## config.mk

```make
export PLATFORM = ihp-sg13g2
export DESIGN_NAME = pyth_leg_solver_flat
export DESIGN_NICKNAME = d
export VERILOG_FILES = /design/src/rtl/pyth_leg_solver_pkg.sv /design/src/rtl/pyth_leg_solver_if.sv /design/src/rtl/pyth_leg_solver_isqrt.sv /design/src/rtl/pyth_leg_solver.sv /design/src/flat_wrapper.sv
export SDC_FILE = /design/constraint.sdc
export NUM_CORES = 1
export LEC_CHECK = 0
export ABC_AREA = 1
export BUFFER_PORTS_ARGS = -buffer_cell sg13g2_buf_2
export CAP_MARGIN = 0
export CORE_AREA = 18 18 261 192
export CTS_CLUSTER_DIAMETER = 100
export DETAILED_ROUTE_END_ITERATION = 7
export DIE_AREA = 0 0 279 210
export PLACE_DENSITY = 0.55
export SKIP_CTS_REPAIR_TIMING = 1
export SLEW_MARGIN = 10
export SYNTH_ARGS = -nofsm -noshare
export SYNTH_HDL_FRONTEND = slang
export SYNTH_SLANG_ARGS = --single-unit
```

## constraint.sdc

```tcl
create_clock -name clk -period 2.96 [get_ports clk]
set_clock_uncertainty 0.1 [all_clocks]
set_input_delay 0.148 -clock clk [delete_from_list [all_inputs] [get_ports clk]]
set_output_delay 0.148 -clock clk [all_outputs]
set_load 0.01 [all_outputs]
```

## src/rtl/pyth_leg_solver_pkg.sv

```systemverilog
// ---------------------------------------------------------------------------
// pyth_pkg
//   Shared definitions for the Pythagorean leg solver:
//     W_DEF    default operand/result width
//     LATENCY  clock edges from the start-sampling edge to the edge that
//              raises done (done is visible in the following cycle)
//     state_t  controller states
// ---------------------------------------------------------------------------
package pyth_pkg;

    localparam int W_DEF   = 8;
    localparam int LATENCY = 2 * W_DEF + 2;

    typedef enum logic [2:0] {
        ST_IDLE,
        ST_MUL,
        ST_SUB,
        ST_ROOT,
        ST_DONE
    } state_t;

endpackage

```

## src/rtl/pyth_leg_solver_if.sv

```systemverilog
// ---------------------------------------------------------------------------
// pyth_leg_solver_if
//   Request/response bundle of the leg solver.
//     ena    global enable, low stalls the whole block
//     start  request strobe, honoured only while idle
//     r_in   hypotenuse (unsigned, W bits)
//     x_in   known leg  (unsigned, W bits)
//     busy   operation in flight
//     done   one-cycle completion pulse
//     err    x_in was larger than r_in
//     y_out  computed leg (unsigned, W bits)
//   master : requester side, slave : solver side.
// ---------------------------------------------------------------------------
interface pyth_leg_solver_if
    import pyth_pkg::*;
#(
    parameter int W = W_DEF
);

    logic         ena;
    logic         start;
    logic [W-1:0] r_in;
    logic [W-1:0] x_in;
    logic         busy;
    logic         done;
    logic         err;
    logic [W-1:0] y_out;

    modport master (
        output ena, start, r_in, x_in,
        input  busy, done, err, y_out
    );

    modport slave (
        input  ena, start, r_in, x_in,
        output busy, done, err, y_out
    );

endinterface

```

## src/rtl/pyth_leg_solver_isqrt.sv

```systemverilog
// ---------------------------------------------------------------------------
// pyth_isqrt_iter
//   Restoring bit-pair integer square root. A load strobe captures a 2W-bit
//   radicand; each step strobe consumes the next two radicand bits (MSB
//   first) and produces one result bit. After W steps
//     q   = floor(sqrt(n))
//     rem = n - q*q            (only when PYTH_LEG_ROUND_EN is defined)
//   Ports: clk, rst_n (async, active-low), load, step, rad_in, q, [rem].
//   Configuration macro: PYTH_LEG_ROUND_EN exposes the remainder port.
// ---------------------------------------------------------------------------
module pyth_isqrt_iter
    import pyth_pkg::*;
#(
    parameter int W = W_DEF
) (
    input  logic           clk,
    input  logic           rst_n,
    input  logic           load,
    input  logic           step,
    input  logic [2*W-1:0] rad_in,
    output logic [W-1:0]   q
`ifdef PYTH_LEG_ROUND_EN
    ,
    output logic [W+1:0]   rem
`endif
);

    // Remainder never exceeds 2*q, so W+2 bits always hold it.
    localparam int RW = W + 2;

    logic [2*W-1:0] n_sh;
    logic [W-1:0]   q_r;
    logic [RW-1:0]  rem_r;

    logic [RW+1:0]  rem_t;
    logic [RW+1:0]  trial;
    logic           ge;
    logic [RW-1:0]  rem_nx;

    // Bring down the next bit pair and try subtracting (4q + 1).
    always_comb begin
        rem_t  = {rem_r, n_sh[2*W-1 -: 2]};
        trial  = {2'b00, q_r, 2'b01};
        ge     = (rem_t >= trial);
        rem_nx = ge ? RW'(rem_t - trial) : RW'(rem_t);
    end

    always_ff @(posedge clk or negedge rst_n) begin
        if (!rst_n) begin
            n_sh  <= '0;
            q_r   <= '0;
            rem_r <= '0;
        end else if (load) begin
            n_sh  <= rad_in;
            q_r   <= '0;
            rem_r <= '0;
        end else if (step) begin
            n_sh  <= n_sh << 2;
            q_r   <= {q_r[W-2:0], ge};
            rem_r <= rem_nx;
        end
    end

    assign q = q_r;
`ifdef PYTH_LEG_ROUND_EN
    assign rem = rem_r;
`endif

endmodule

```

## src/rtl/pyth_leg_solver.sv

```systemverilog
// ---------------------------------------------------------------------------
// pyth_leg_solver
//   Computes the missing leg y = isqrt(r*r - x*x) without multipliers:
//   two shift-add squarers (W cycles), one subtract cycle, a bit-serial
//   square root (W cycles) and a one-cycle result state. done and y_out
//   appear LATENCY edges after the edge that samples start.
//   Ports:
//     clk    rising-edge clock
//     rst_n  asynchronous active-low reset
//     bus    pyth_leg_solver_if.slave (ena, start, r_in, x_in,
//            busy, done, err, y_out)
//   Configuration macro: PYTH_LEG_ROUND_EN selects round-to-nearest
//   (y = q+1 when rem > q); without it the result is floor(sqrt(n)).
// ---------------------------------------------------------------------------
module pyth_leg_solver
    import pyth_pkg::*;
#(
    parameter int W = W_DEF
) (
    input  logic               clk,
    input  logic               rst_n,
    pyth_leg_solver_if.slave   bus
);

    state_t         state;
    state_t         state_nx;

    logic [W-1:0]   cnt;
    logic           last;

    // Squarer registers: multiplicand shifts left, multiplier shifts right.
    logic [2*W-1:0] r_mc;
    logic [2*W-1:0] x_mc;
    logic [W-1:0]   r_mp;
    logic [W-1:0]   x_mp;
    logic [2*W-1:0] r_sq;
    logic [2*W-1:0] x_sq;

    logic           x_gt_r;
    logic [2*W-1:0] rad;
    logic           err_flag;

    logic           root_load;
    logic           root_step;
    logic [W-1:0]   q;
    logic           round_up;
    logic [W-1:0]   y_nx;

    logic           done_q;
    logic           err_q;
    logic [W-1:0]   y_q;

    assign last = (cnt == W'(W - 1));

    always_ff @(posedge clk or negedge rst_n) begin
        if (!rst_n) begin
            state <= ST_IDLE;
        end else begin
            state <= state_nx;
        end
    end

    always_comb begin
        state_nx = state;
        if (bus.ena) begin
            unique case (state)
                ST_IDLE: if (bus.start) state_nx = ST_MUL;
                ST_MUL:  if (last)      state_nx = ST_SUB;
                ST_SUB:                 state_nx = ST_ROOT;
                ST_ROOT: if (last)      state_nx = ST_DONE;
                ST_DONE:                state_nx = ST_IDLE;
                default:                state_nx = ST_IDLE;
            endcase
        end
    end

    // A negative difference means x > r; the root then works on zero.
    always_comb begin
        x_gt_r = (x_sq > r_sq);
        rad    = x_gt_r ? '0 : (r_sq - x_sq);
    end

    always_ff @(posedge clk or negedge rst_n) begin
        if (!rst_n) begin
            cnt      <= '0;
            r_mc     <= '0;
            x_mc     <= '0;
            r_mp     <= '0;
            x_mp     <= '0;
            r_sq     <= '0;
            x_sq     <= '0;
            err_flag <= 1'b0;
        end else if (bus.ena) begin
            unique case (state)
                ST_IDLE: begin
                    if (bus.start) begin
                        r_mc     <= {{W{1'b0}}, bus.r_in};
                        x_mc     <= {{W{1'b0}}, bus.x_in};
                        r_mp     <= bus.r_in;
                        x_mp     <= bus.x_in;
                        r_sq     <= '0;
                        x_sq     <= '0;
                        cnt      <= '0;
                        err_flag <= 1'b0;
                    end
                end
                ST_MUL: begin
                    if (r_mp[0]) r_sq <= r_sq + r_mc;
                    if (x_mp[0]) x_sq <= x_sq + x_mc;
                    r_mc <= r_mc << 1;
                    x_mc <= x_mc << 1;
                    r_mp <= r_mp >> 1;
                    x_mp <= x_mp >> 1;
                    cnt  <= last ? '0 : cnt + 1'b1;
                end
                ST_SUB: begin
                    err_flag <= x_gt_r;
                    cnt      <= '0;
                end
                ST_ROOT: begin
                    cnt <= last ? '0 : cnt + 1'b1;
                end
                default: begin
                end
            endcase
        end
    end

    assign root_load = bus.ena && (state == ST_SUB);
    assign root_step = bus.ena && (state == ST_ROOT);

`ifdef PYTH_LEG_ROUND_EN
    logic [W+1:0] rem;
    // n lies closer to (q+1)^2 than to q^2 exactly when n - q^2 > q.
    assign round_up = (rem > {2'b00, q});
`else
    assign round_up = 1'b0;
`endif

    pyth_isqrt_iter #(
        .W (W)
    ) u_isqrt (
        .clk    (clk),
        .rst_n  (rst_n),
        .load   (root_load),
        .step   (root_step),
        .rad_in (rad),
        .q      (q)
`ifdef PYTH_LEG_ROUND_EN
        ,
        .rem    (rem)
`endif
    );

    // q+1 cannot wrap: n <= (2^W-1)^2 keeps rem <= q whenever q is at maximum.
    assign y_nx = q + {{(W-1){1'b0}}, round_up};

    // Results are registered on the DONE edge so done, err and y_out
    // appear together; done holds through a stall.
    always_ff @(posedge clk or negedge rst_n) begin
        if (!rst_n) begin
            done_q <= 1'b0;
            err_q  <= 1'b0;
            y_q    <= '0;
        end else if (bus.ena) begin
            done_q <= (state == ST_DONE);
            if (state == ST_DONE) begin
                err_q <= err_flag;
                y_q   <= err_flag ? '0 : y_nx;
            end
        end
    end

    assign bus.busy  = (state != ST_IDLE);
    assign bus.done  = done_q;
    assign bus.err   = err_q;
    assign bus.y_out = y_q;

endmodule

```

## src/flat_wrapper.sv

```systemverilog
// flat-port wrapper written by rule: the top's interface ports become plain ports
module pyth_leg_solver_flat import pyth_pkg::*;
#(
    parameter int W = W_DEF
)
  (clk, rst_n, bus_ena, bus_start, bus_r_in, bus_x_in, bus_busy, bus_done, bus_err, bus_y_out);
  pyth_leg_solver_if #(.W(W)) bus_i ();
  input  logic clk;
  input  logic rst_n;
  input wire logic [$bits(bus_i.ena)-1:0] bus_ena;
  input wire logic [$bits(bus_i.start)-1:0] bus_start;
  input wire logic [$bits(bus_i.r_in)-1:0] bus_r_in;
  input wire logic [$bits(bus_i.x_in)-1:0] bus_x_in;
  output wire logic [$bits(bus_i.busy)-1:0] bus_busy;
  output wire logic [$bits(bus_i.done)-1:0] bus_done;
  output wire logic [$bits(bus_i.err)-1:0] bus_err;
  output wire logic [$bits(bus_i.y_out)-1:0] bus_y_out;
  assign bus_i.ena = bus_ena;
  assign bus_i.start = bus_start;
  assign bus_i.r_in = bus_r_in;
  assign bus_i.x_in = bus_x_in;
  assign bus_busy = bus_i.busy;
  assign bus_done = bus_i.done;
  assign bus_err = bus_i.err;
  assign bus_y_out = bus_i.y_out;
  pyth_leg_solver #(.W(W)) u_core (.clk(clk), .rst_n(rst_n), .bus(bus_i));
endmodule
```

# After elaboration in Yosys (flattened, before gate mapping)
# Cells that the tools add are included.
# totals
register_bits	136
latchBits	0
mem_bits_rw	0
rom_bits	0
in_bits	20
out_inout_bits	11
elab_cells	79
mem_count	0
# op_classes
addsub	5
mul	0
div_mod_pow	0
magnitude_cmp	2
n_eq_ne	10
shifts	0
muxes	31
bitwise_logic	0
n_reduce_logical	16
# ops
operator	n
$mux W16	8
$pmux W16 S2	4
$mux W8	7
$add A16 B16 Y16	2
$pmux W8 S2	2
$mux W10	3
$pmux W8 S3	1
$gt A16 B16 Y1	1
$sub A16 B16 Y16	1
$ge A12 B10 Y1	1
$pmux W3 S4	1
$reduce_and A4 Y1	3
$sub A10 B10 Y10	1
$mux W3	3
$reduce_and A3 Y1	3
$add A8 B1 Y8 const B	1
$eq A8 B3 Y1 const B	1
$ne A2 B1 Y1 const B	4
$eq A3 B2 Y1 const B	2
$reduce_bool A2 Y1	3
$reduce_bool A3 Y1	2
$eq A3 B1 Y1 const B	1
$eq A3 B3 Y1 const B	1
$logic_not A3 Y1	1
other kinds (6)	7

# Logic depth before layout (Yosys ltp)
# Gate-level depths: netlist of the first run.
# depth
ltp_word	4
ltp_mapped	25
ltp_nobuf	24

# Hierarchy
# Synthesis of the first run repeated with hierarchy kept, for this count alone.
# hier_totals
hier_cells	1077
area_unflattened_um2	14544.0
# modules_own_cells
mod	instances	cells_each	area_per_inst_um2	seq_area_each_um2
pyth_leg_solver	1	858	11270.9	4996.9
pyth_isqrt_iter	1	219	3273.1	1665.6

# Worst setup path after synthesis of the first run
# OpenSTA, ideal clock, no wires.
# synth_path
path_kind	register to register
from	register u_core.x_sq[0]
to	register u_core.u_isqrt.n_sh[14]
setup_time_ns	0.121
arrival_time_ns	1.733
required_ns	2.739
path_slack_ns	1.006
path_stages_with_launch	26
n_path_buf	2
synth_period_minus_slack_ns	1.954
cell_sequence	dfrbpq_1 -> inv_4 -> nor2_2 -> o21ai_1 -> nand2_2 -> nand2_2 -> nand2_2 -> nand2_2 -> nand2_2 -> nand2_2 -> nand3_1 -> nand2_2 -> nand3_1 -> nand2_2 -> nand3_1 -> nand2_2 -> nand3_1 -> nand2_2 -> nand3_1 -> nand2_2 -> nand2_2 -> nor2b_2 -> buf_8 -> buf_16 -> nand2_1 -> a21oi_2
# synth_between
elab_chain_len	3
# synth_lines
element	line_no	source
start: declaration	pyth_leg_solver.sv:37	logic [2*W-1:0] x_sq;
start signal: assignment	pyth_leg_solver.sv:109	if (x_mp[0]) x_sq <= x_sq + x_mc;
$sub A16 B16 Y16 / $gt A16 B16 Y1 (equally long branches)	pyth_leg_solver.sv:80, pyth_leg_solver.sv:79	
$mux W16 *	pyth_leg_solver.sv:80	rad = x_gt_r ? '0 : (r_sq - x_sq);
$mux W16 *	pyth_leg_solver_isqrt.sv:53	end else if (load) begin
end signal: assignment	pyth_leg_solver_isqrt.sv:54	n_sh <= rad_in;
end signal: assignment	pyth_leg_solver_isqrt.sv:58	n_sh <= n_sh << 2;
end: declaration	pyth_leg_solver_isqrt.sv:31	logic [2*W-1:0] n_sh;
# Every way passes the cells marked *; elsewhere a longest branch is shown, timed or not.
# A chain may end at the register's enable or synchronous reset.

# Worst setup path after layout of the first run
# layout_path
from	register u_core.r_sq[1]
to	register u_core.u_isqrt.n_sh[14]
# layout_between
elab_chain_len	3
# layout_lines
element	line_no	source
start: declaration	pyth_leg_solver.sv:36	logic [2*W-1:0] r_sq;
start signal: assignment	pyth_leg_solver.sv:108	if (r_mp[0]) r_sq <= r_sq + r_mc;
$sub A16 B16 Y16 / $gt A16 B16 Y1 (equally long branches)	pyth_leg_solver.sv:80, pyth_leg_solver.sv:79	
$mux W16 *	pyth_leg_solver.sv:80	
$mux W16 *	pyth_leg_solver_isqrt.sv:53	
# Marks and branches as above.

==> results of run 1 <==
[kinds of logic after synthesis]
kind of cell,count (synthesis),synth area share (%)
AND/OR/NAND/NOR,433,25.2
buffers and inverters,178,8.12
multiplexers,4,0.506
flip-flops,136,46.4
AO/OA/AOI/OAI,232,15.4
XOR/XNOR,43,4.35
[registers in the layout, indices dropped and copies added (netlist names)]
register / flops
u_core.x_sq: 16
u_core.r_mc: 16
u_core.u_isqrt.q: 8
u_core.u_isqrt.n_sh: 16
u_core.bus.err: 1
u_core.cnt: 8
u_core.bus.y_out: 8
u_core.state: 3
u_core.err_flag: 1
u_core.bus.done: 1
u_core.r_mp: 8
u_core.x_mp: 8
u_core.x_mc: 16
u_core.u_isqrt.rem_r: 10
u_core.r_sq: 16
[where the power goes]
| group | internal [mW] | switching [mW] | total (mW) |
|---|---|---|---|
| clock | 1.61 | 0.686 | 2.30 |
| combinational | 1.29 | 1.99 | 3.28 |
| sequential | 3.53 | 0.392 | 3.92 |
[routing by layer]
layer   global-route usage, %  routed length (um)  up-vias
Metal4                 0.0510                 148        0
Metal3                   12.1               14000       34
Metal1                      -                   -     3659
Metal5                      0                   0        -
Metal2                   12.1               12300     2974
[area by class of cell]
type	count	area, um2	area share (%)
repair buffers	108	996	6.04
flip-flops and latches	136	6660	40.4
clock buffers	49	1500	9.13
multi-input cells	712	6520	39.5
clock inverters	8	43.5	0.264
inverters	138	758	4.60
[worst max-delay path by stage]
stage / endpoint / slack [ns]
floorplan: u_core.u_isqrt.n_sh[14] / 1.01
global placement: u_core.u_isqrt.n_sh[14] / 0.71
detailed placement: u_core.u_isqrt.n_sh[14] / 0.66
CTS: u_core.u_isqrt.n_sh[14] / 0.64
global route: u_core.u_isqrt.n_sh[14] / 0.41
finish: u_core.u_isqrt.n_sh[14] / 0.65
[cell usage in the layout (no fill, tap or decap), types with 32 or more instances in the layout]
cell / n
dfrbpq_1: 136
buf_1: 59
a21oi_1: 56
nor2_1: 50
buf_2: 32
o21ai_1: 145
buf_8: 33
inv_1: 144
nand2_1: 219
nand3_1: 54
[critical path: stages (launching register included)]
cell      delay, ns
dfrbpq_1       0.23
nor2_2         0.06
o21ai_1        0.14
nand2_2        0.07
nand2_2        0.05
nand2_2        0.05
nand2_2        0.05
nand2_2        0.06
nand2_2        0.04
nand3_1        0.09
nand2_2        0.05
nand3_1        0.12
nand2_2        0.06
nand3_1        0.10
nand2_2        0.05
nand3_1        0.11
nand2_2        0.06
nand3_1        0.11
nand2_2        0.05
nand2_2        0.06
nor2b_2        0.10
buf_1          0.20
nand2_1        0.11
a21oi_2        0.07
==> impl_results.md, run 1 <==
* Status: complete, but fails checks
* Failing checks: fanout limit
* Worst Reg2Reg Path Length in Cells at 23
* I/O pin count at 31
* Max-fanout violation count at 1
* DR WL/cell at 22.9 um
* Die Ht at between 200 and 250 um
* Most common library cells after synthesis: nand2_1 (219), o21ai_1 (145), dfrbpq_1 (136), inv_1 (136), a21oi_1 (56)
* Ys flop type: dfrbpq_1
* Placed Instance Area at 0.0147 mm2
* Design area at 0.0165 mm2
* Critical path class: register to register
* Pwr/cell area at 576 mW/mm2
* Final hold viol count at 0
* Drt first pass iters at 4
* Distinct cells, synth at 34
* TAP cells at 0
* Pre-CTS WS at 0.660 ns
* DPL Wire Length at 20.2 mm
* Syn Inst Count at between 1000 and 1500
* Layout fillers at 2610
* Worst-path clk slew at 0.03 ns
* R2r endpoint: u_core.u_isqrt.n_sh[14]
* Total power at 9.50 mW
* 1st-iter DRT viols at 234
* Port bufs at 30
* Final worst path period need at 2.31 ns
* Final RePlAce weighted congestion at 0.483
* Final worst slack at roughly 0.65 ns
* Drt via density at 5.79
* Top cell type's share of synthesized area at 46.4%
* Clock Root Buffer: buf_8
* All-layer global routing usage at 6.08%
* TritonCTS buffer count at 49
* Worst EP arrival at ~2.5 ns
* Syn Area/Cell at 14.0 um2
* Reg2reg setup slack at 0.65 ns
* Starting Density at 34.8%
* CTS tree: built
* Hold Crit Class: primary input to asynchronous set/reset pin
* Clock sinks at 136
* Period utilization at 78.1%
* # setup viols final at 0
* Antenna Diode Count at 0
* Slew Limit Fails at 0
* Setup crit start kind: register
* Mapped Area at 0.0143 mm2
* Final core utilization at between 30% and 40%
* Worst-margin pin slew at 0.438 ns
* Count leader, synth: nand2_1
* Synth-to-Final Area Change at 14.9%
* Deepest clock path buffer count at 3
* Antenna violations before repair at 0
* Slew margin rel. at 82.5%
* Worst hold margin at 0.101 ns
* Die area at between 0.05 and 0.06 mm2
* Fin Setup TNS at 0 ns
* Ys Warns at 1
* Register area share after synthesis at 46.4%
* Placed Cells at 1077
* Routed Antenna Nets at 0
* # H-tree levels at 5
* #FFs+latches synth at 136
* Routed WL at about 26 mm
* Crit Reg-Reg Startpoint: u_core.r_sq[1]
* Top area cells in the synthesized netlist: dfrbpq_1 (46%), nand2_1 (11%), o21ai_1 (9.2%), inv_1 (5.2%), a21oi_1 (3.5%)
* Crit path max fanout at 6
* Clk Latency, worst-skew pair at 0.37 ns
* RSZ-0062 raised after global routing: false
* Static Leak at 1630 nW
* Max cap viols at 0
* CORE AREA at between 0.04 and 0.05 mm2
* Via count at 6667
* Crit end category: register
* Row cnt at 45
* Largest net degree at the start of global routing at 17
* Die width at 279 um
* Max Clk Rate at approximately 430 MHz
* Critical Path Source: u_core.r_sq[1]
* Required @ worst endpoint at 3.11 ns
* Share of cells above drive strength 1 at 12.0%
* DR DRC count at 0
* Post-synth net total at 1046
* Grt ovf at 0
* First-pass GRT wire length at 42.8 mm
* Nets at 1165
* Vias in the first global route at a little over 7000
* Layout Cells excl Fill at 1151
* Max rail drop VDD at 0.00998 V
* Post-synth top area cell: dfrbpq_1
Note: power is estimated with default switching activity, not from simulation.
==> run 2, diff against run 1 <==
- clock period: 2.96 -> 2.4 ns (I/O delays scaled with it)
==> impl_results.md, run 2 (synthesized netlist as in run 1, its figures left out) <==
* Hold Crit Class: primary input to register
* Setup crit start kind: register
* Slew Limit Fails at 0 (unchanged)
* Via count at 6718 (+0.76%)
* DR WL/cell at 22.5 um (-1.8%)
* Reg area at 0.00666 mm2 (about the same)
* Clock Root Buffer: buf_8
* 1st-iter DRT viols at 179 (-24%)
* Drt first pass iters at 4 (unchanged)
* Most frequent cells in the layout: nand2_1 (218), o21ai_1 (145), inv_1 (144), dfrbpq_1 (135), buf_1 (65)
* Antenna violations before repair at 0 (unchanged)
* Max cap viols at 0 (unchanged)
* Hold Path Depth at 4
* Pwr/cell area at 706 mW/mm2 (+23%)
* Share of cells above drive strength 1 at 12.7% (+0.70 points)
* Port bufs at 30 (unchanged)
* Failing checks: fanout limit
* TritonCTS buffer count at 49 (unchanged)
* Fin Setup TNS at 0 ns (unchanged)
* Routed Antenna Nets at 0 (unchanged)
* Worst EP arrival at 2.31 ns (-0.15 ns)
* Critical Path Source: u_core.x_mc[1]
* Starting Density at 34.8% (unchanged)
* CORE AREA at 0.0412 mm2 (unchanged)
* Crit end category: register
* Final worst path period need at 2.17 ns (-0.145 ns)
* Deepest clock path buffer count at 3 (unchanged)
* Slew margin rel. at 85.5% (+2.9 points)
* Synth-to-Final Area Change at 16.1%
* Static Leak at 1630 nW (about the same)
* Slowest CP cell: dfrbpq_1
* RSZ-0062 raised after global routing: false
* Antenna Diode Count at 0 (unchanged)
* Die Ht at 210 um (unchanged)
* # H-tree levels at 5 (unchanged)
* Total power at 11.8 mW (+24%)
* TAP cells at 0 (unchanged)
* Design area at 0.0167 mm2 (+1.1%)
* I/O pin count at 31 (unchanged)
* Global-route Metal3 utilization at 11.8% (-0.25 points)
* Row cnt at 45 (unchanged)
* First-pass GRT wire length at 42.0 mm (-1.7%)
* Clk Latency, worst-skew pair at 0.37 ns (about the same)
* Crit-path max cell delay at 0.21 ns (-0.02 ns)
* Placed Instance Area at 0.0147 mm2 (+0.45%)
* DR DRC count at 0 (unchanged)
* Status: complete, but fails checks
* Critical path class: register to register
* Die width at 279 um (unchanged)
* Most common cell after layout, fill and taps aside: nand2_1
* Max-fanout violation count at 1 (unchanged)
* Crit path max fanout at 3 (-3)
* Drt via density at 5.76 (-0.53%)
* Crit Reg-Reg Startpoint: u_core.x_mc[1]
* Clock sinks at 136 (unchanged)
* Global routing usage on Metal2 at 12.0% (-0.14 points)
* Worst-margin pin slew at 0.364 ns (-0.0737 ns)
* Die area at 0.0586 mm2 (unchanged)
* Routed WL at 26.3 mm (-0.54%)
* Hold Startpoint: bus_start
* Most used routing layer: Metal2
* Period utilization at 90.3% (+12 points)
* Grt ovf at 0 (unchanged)
* Final RePlAce weighted congestion at 0.483 (+0.17%)
* All-layer global routing usage at 5.97% (-0.11 points)
* Max rail drop VDD at 0.0117 V (+17%)
* Final worst slack at 0.233 ns (-0.415 ns)
* # setup viols final at 0 (unchanged)
* Required @ worst endpoint at 2.55 ns (-0.56 ns)
* Pre-CTS WS at 0.139 ns (-0.521 ns)
* Max Clk Rate at 462 MHz (+6.7%)
* Largest net degree at the start of global routing at 17 (unchanged)
* Vias in the first global route at 7081 (-1.1%)
* Worst-path clk slew at 0.03 ns (about the same)
* DPL Wire Length at 20.2 mm (-0.11%)
* Worst path cell trace: xor2_1, nand2b_2, nand2_1, nand2_1, nand2_2, nand2_2, nand3_1, nand3_1, nand3_1, nand3_1, nand2b_2, nand3_1, nand2b_2, nand3_1, nand2_2, nand3_1, nand2_2, nand2_1, nand2_1, nand2_1, nand2_1, nand2_1
* CTS tree: built
* Worst Reg2Reg Path Length in Cells at 22 (-4.3%)
* Final hold viol count at 0 (unchanged)
* Nets at 1180 (+1.3%)
* Area of the multi-input gates at 0.00652 mm2 (about the same)
* Layout fillers at 2575 (-1.3%)
* GR Util Metal4 at 0% (-0.051 points)
## run 2: per-stage QoR
step,std cells,hold WS [ns],utilization [%]
floorplan,1026,0.117,-
global placement,1082,0.178,35.7
detailed placement,1082,0.181,35.7
CTS,1139,-0.177,39.5
global route,1166,0.0586,40.4
finish,1166,0.0590,40.4
## run 2: metal layers
| metal | part of all wire (%) | routed length (um) | vias to the layer above |
|---|---|---|---|
| Metal1 | - | - | 3684 |
| Metal2 | 47 | 12400 | 2992 |
| Metal3 | 52 | 13700 | 42 |
| Metal4 | 0.52 | 136 | 0 |
| Metal5 | 0 | 0 | - |
## run 2: critical path: cells and delay by family, from the launching register on
| kind | cells | cell delay, ns |
|---|---|---|
| AND/OR/NAND/NOR | 21 | 1.61 |
| flip-flops | 1 | 0.21 |
| XOR/XNOR | 1 | 0.15 |
## run 2: worst paths after layout
path                                  endpoint  slack, ns
min reg2reg                u_core.bus.y_out[4]       0.18
max                            u_core.x_sq[15]       0.23
min                            u_core.state[2]       0.06
max in group asynchronous  u_core.u_isqrt.q[7]       1.23
max reg2reg                    u_core.x_sq[15]       0.23
min in group asynchronous       u_core.r_mc[1]       0.35
## run 2: report_power, final
part / switching (mW) / internal [mW]
combinational: 2.47 / 1.64
sequential: 0.482 / 4.35
clock: 0.832 / 1.98
total: 3.79 / 7.97
## run 2: final cells by class
class                      count  share of cell area (%)
clock buffer                  49                    9.03
clock inverter                 8                   0.261
sequential                   136                    40.0
inverter                     138                    4.55
timing repair buffer         123                    6.99
multi-input combinational    712                    39.2
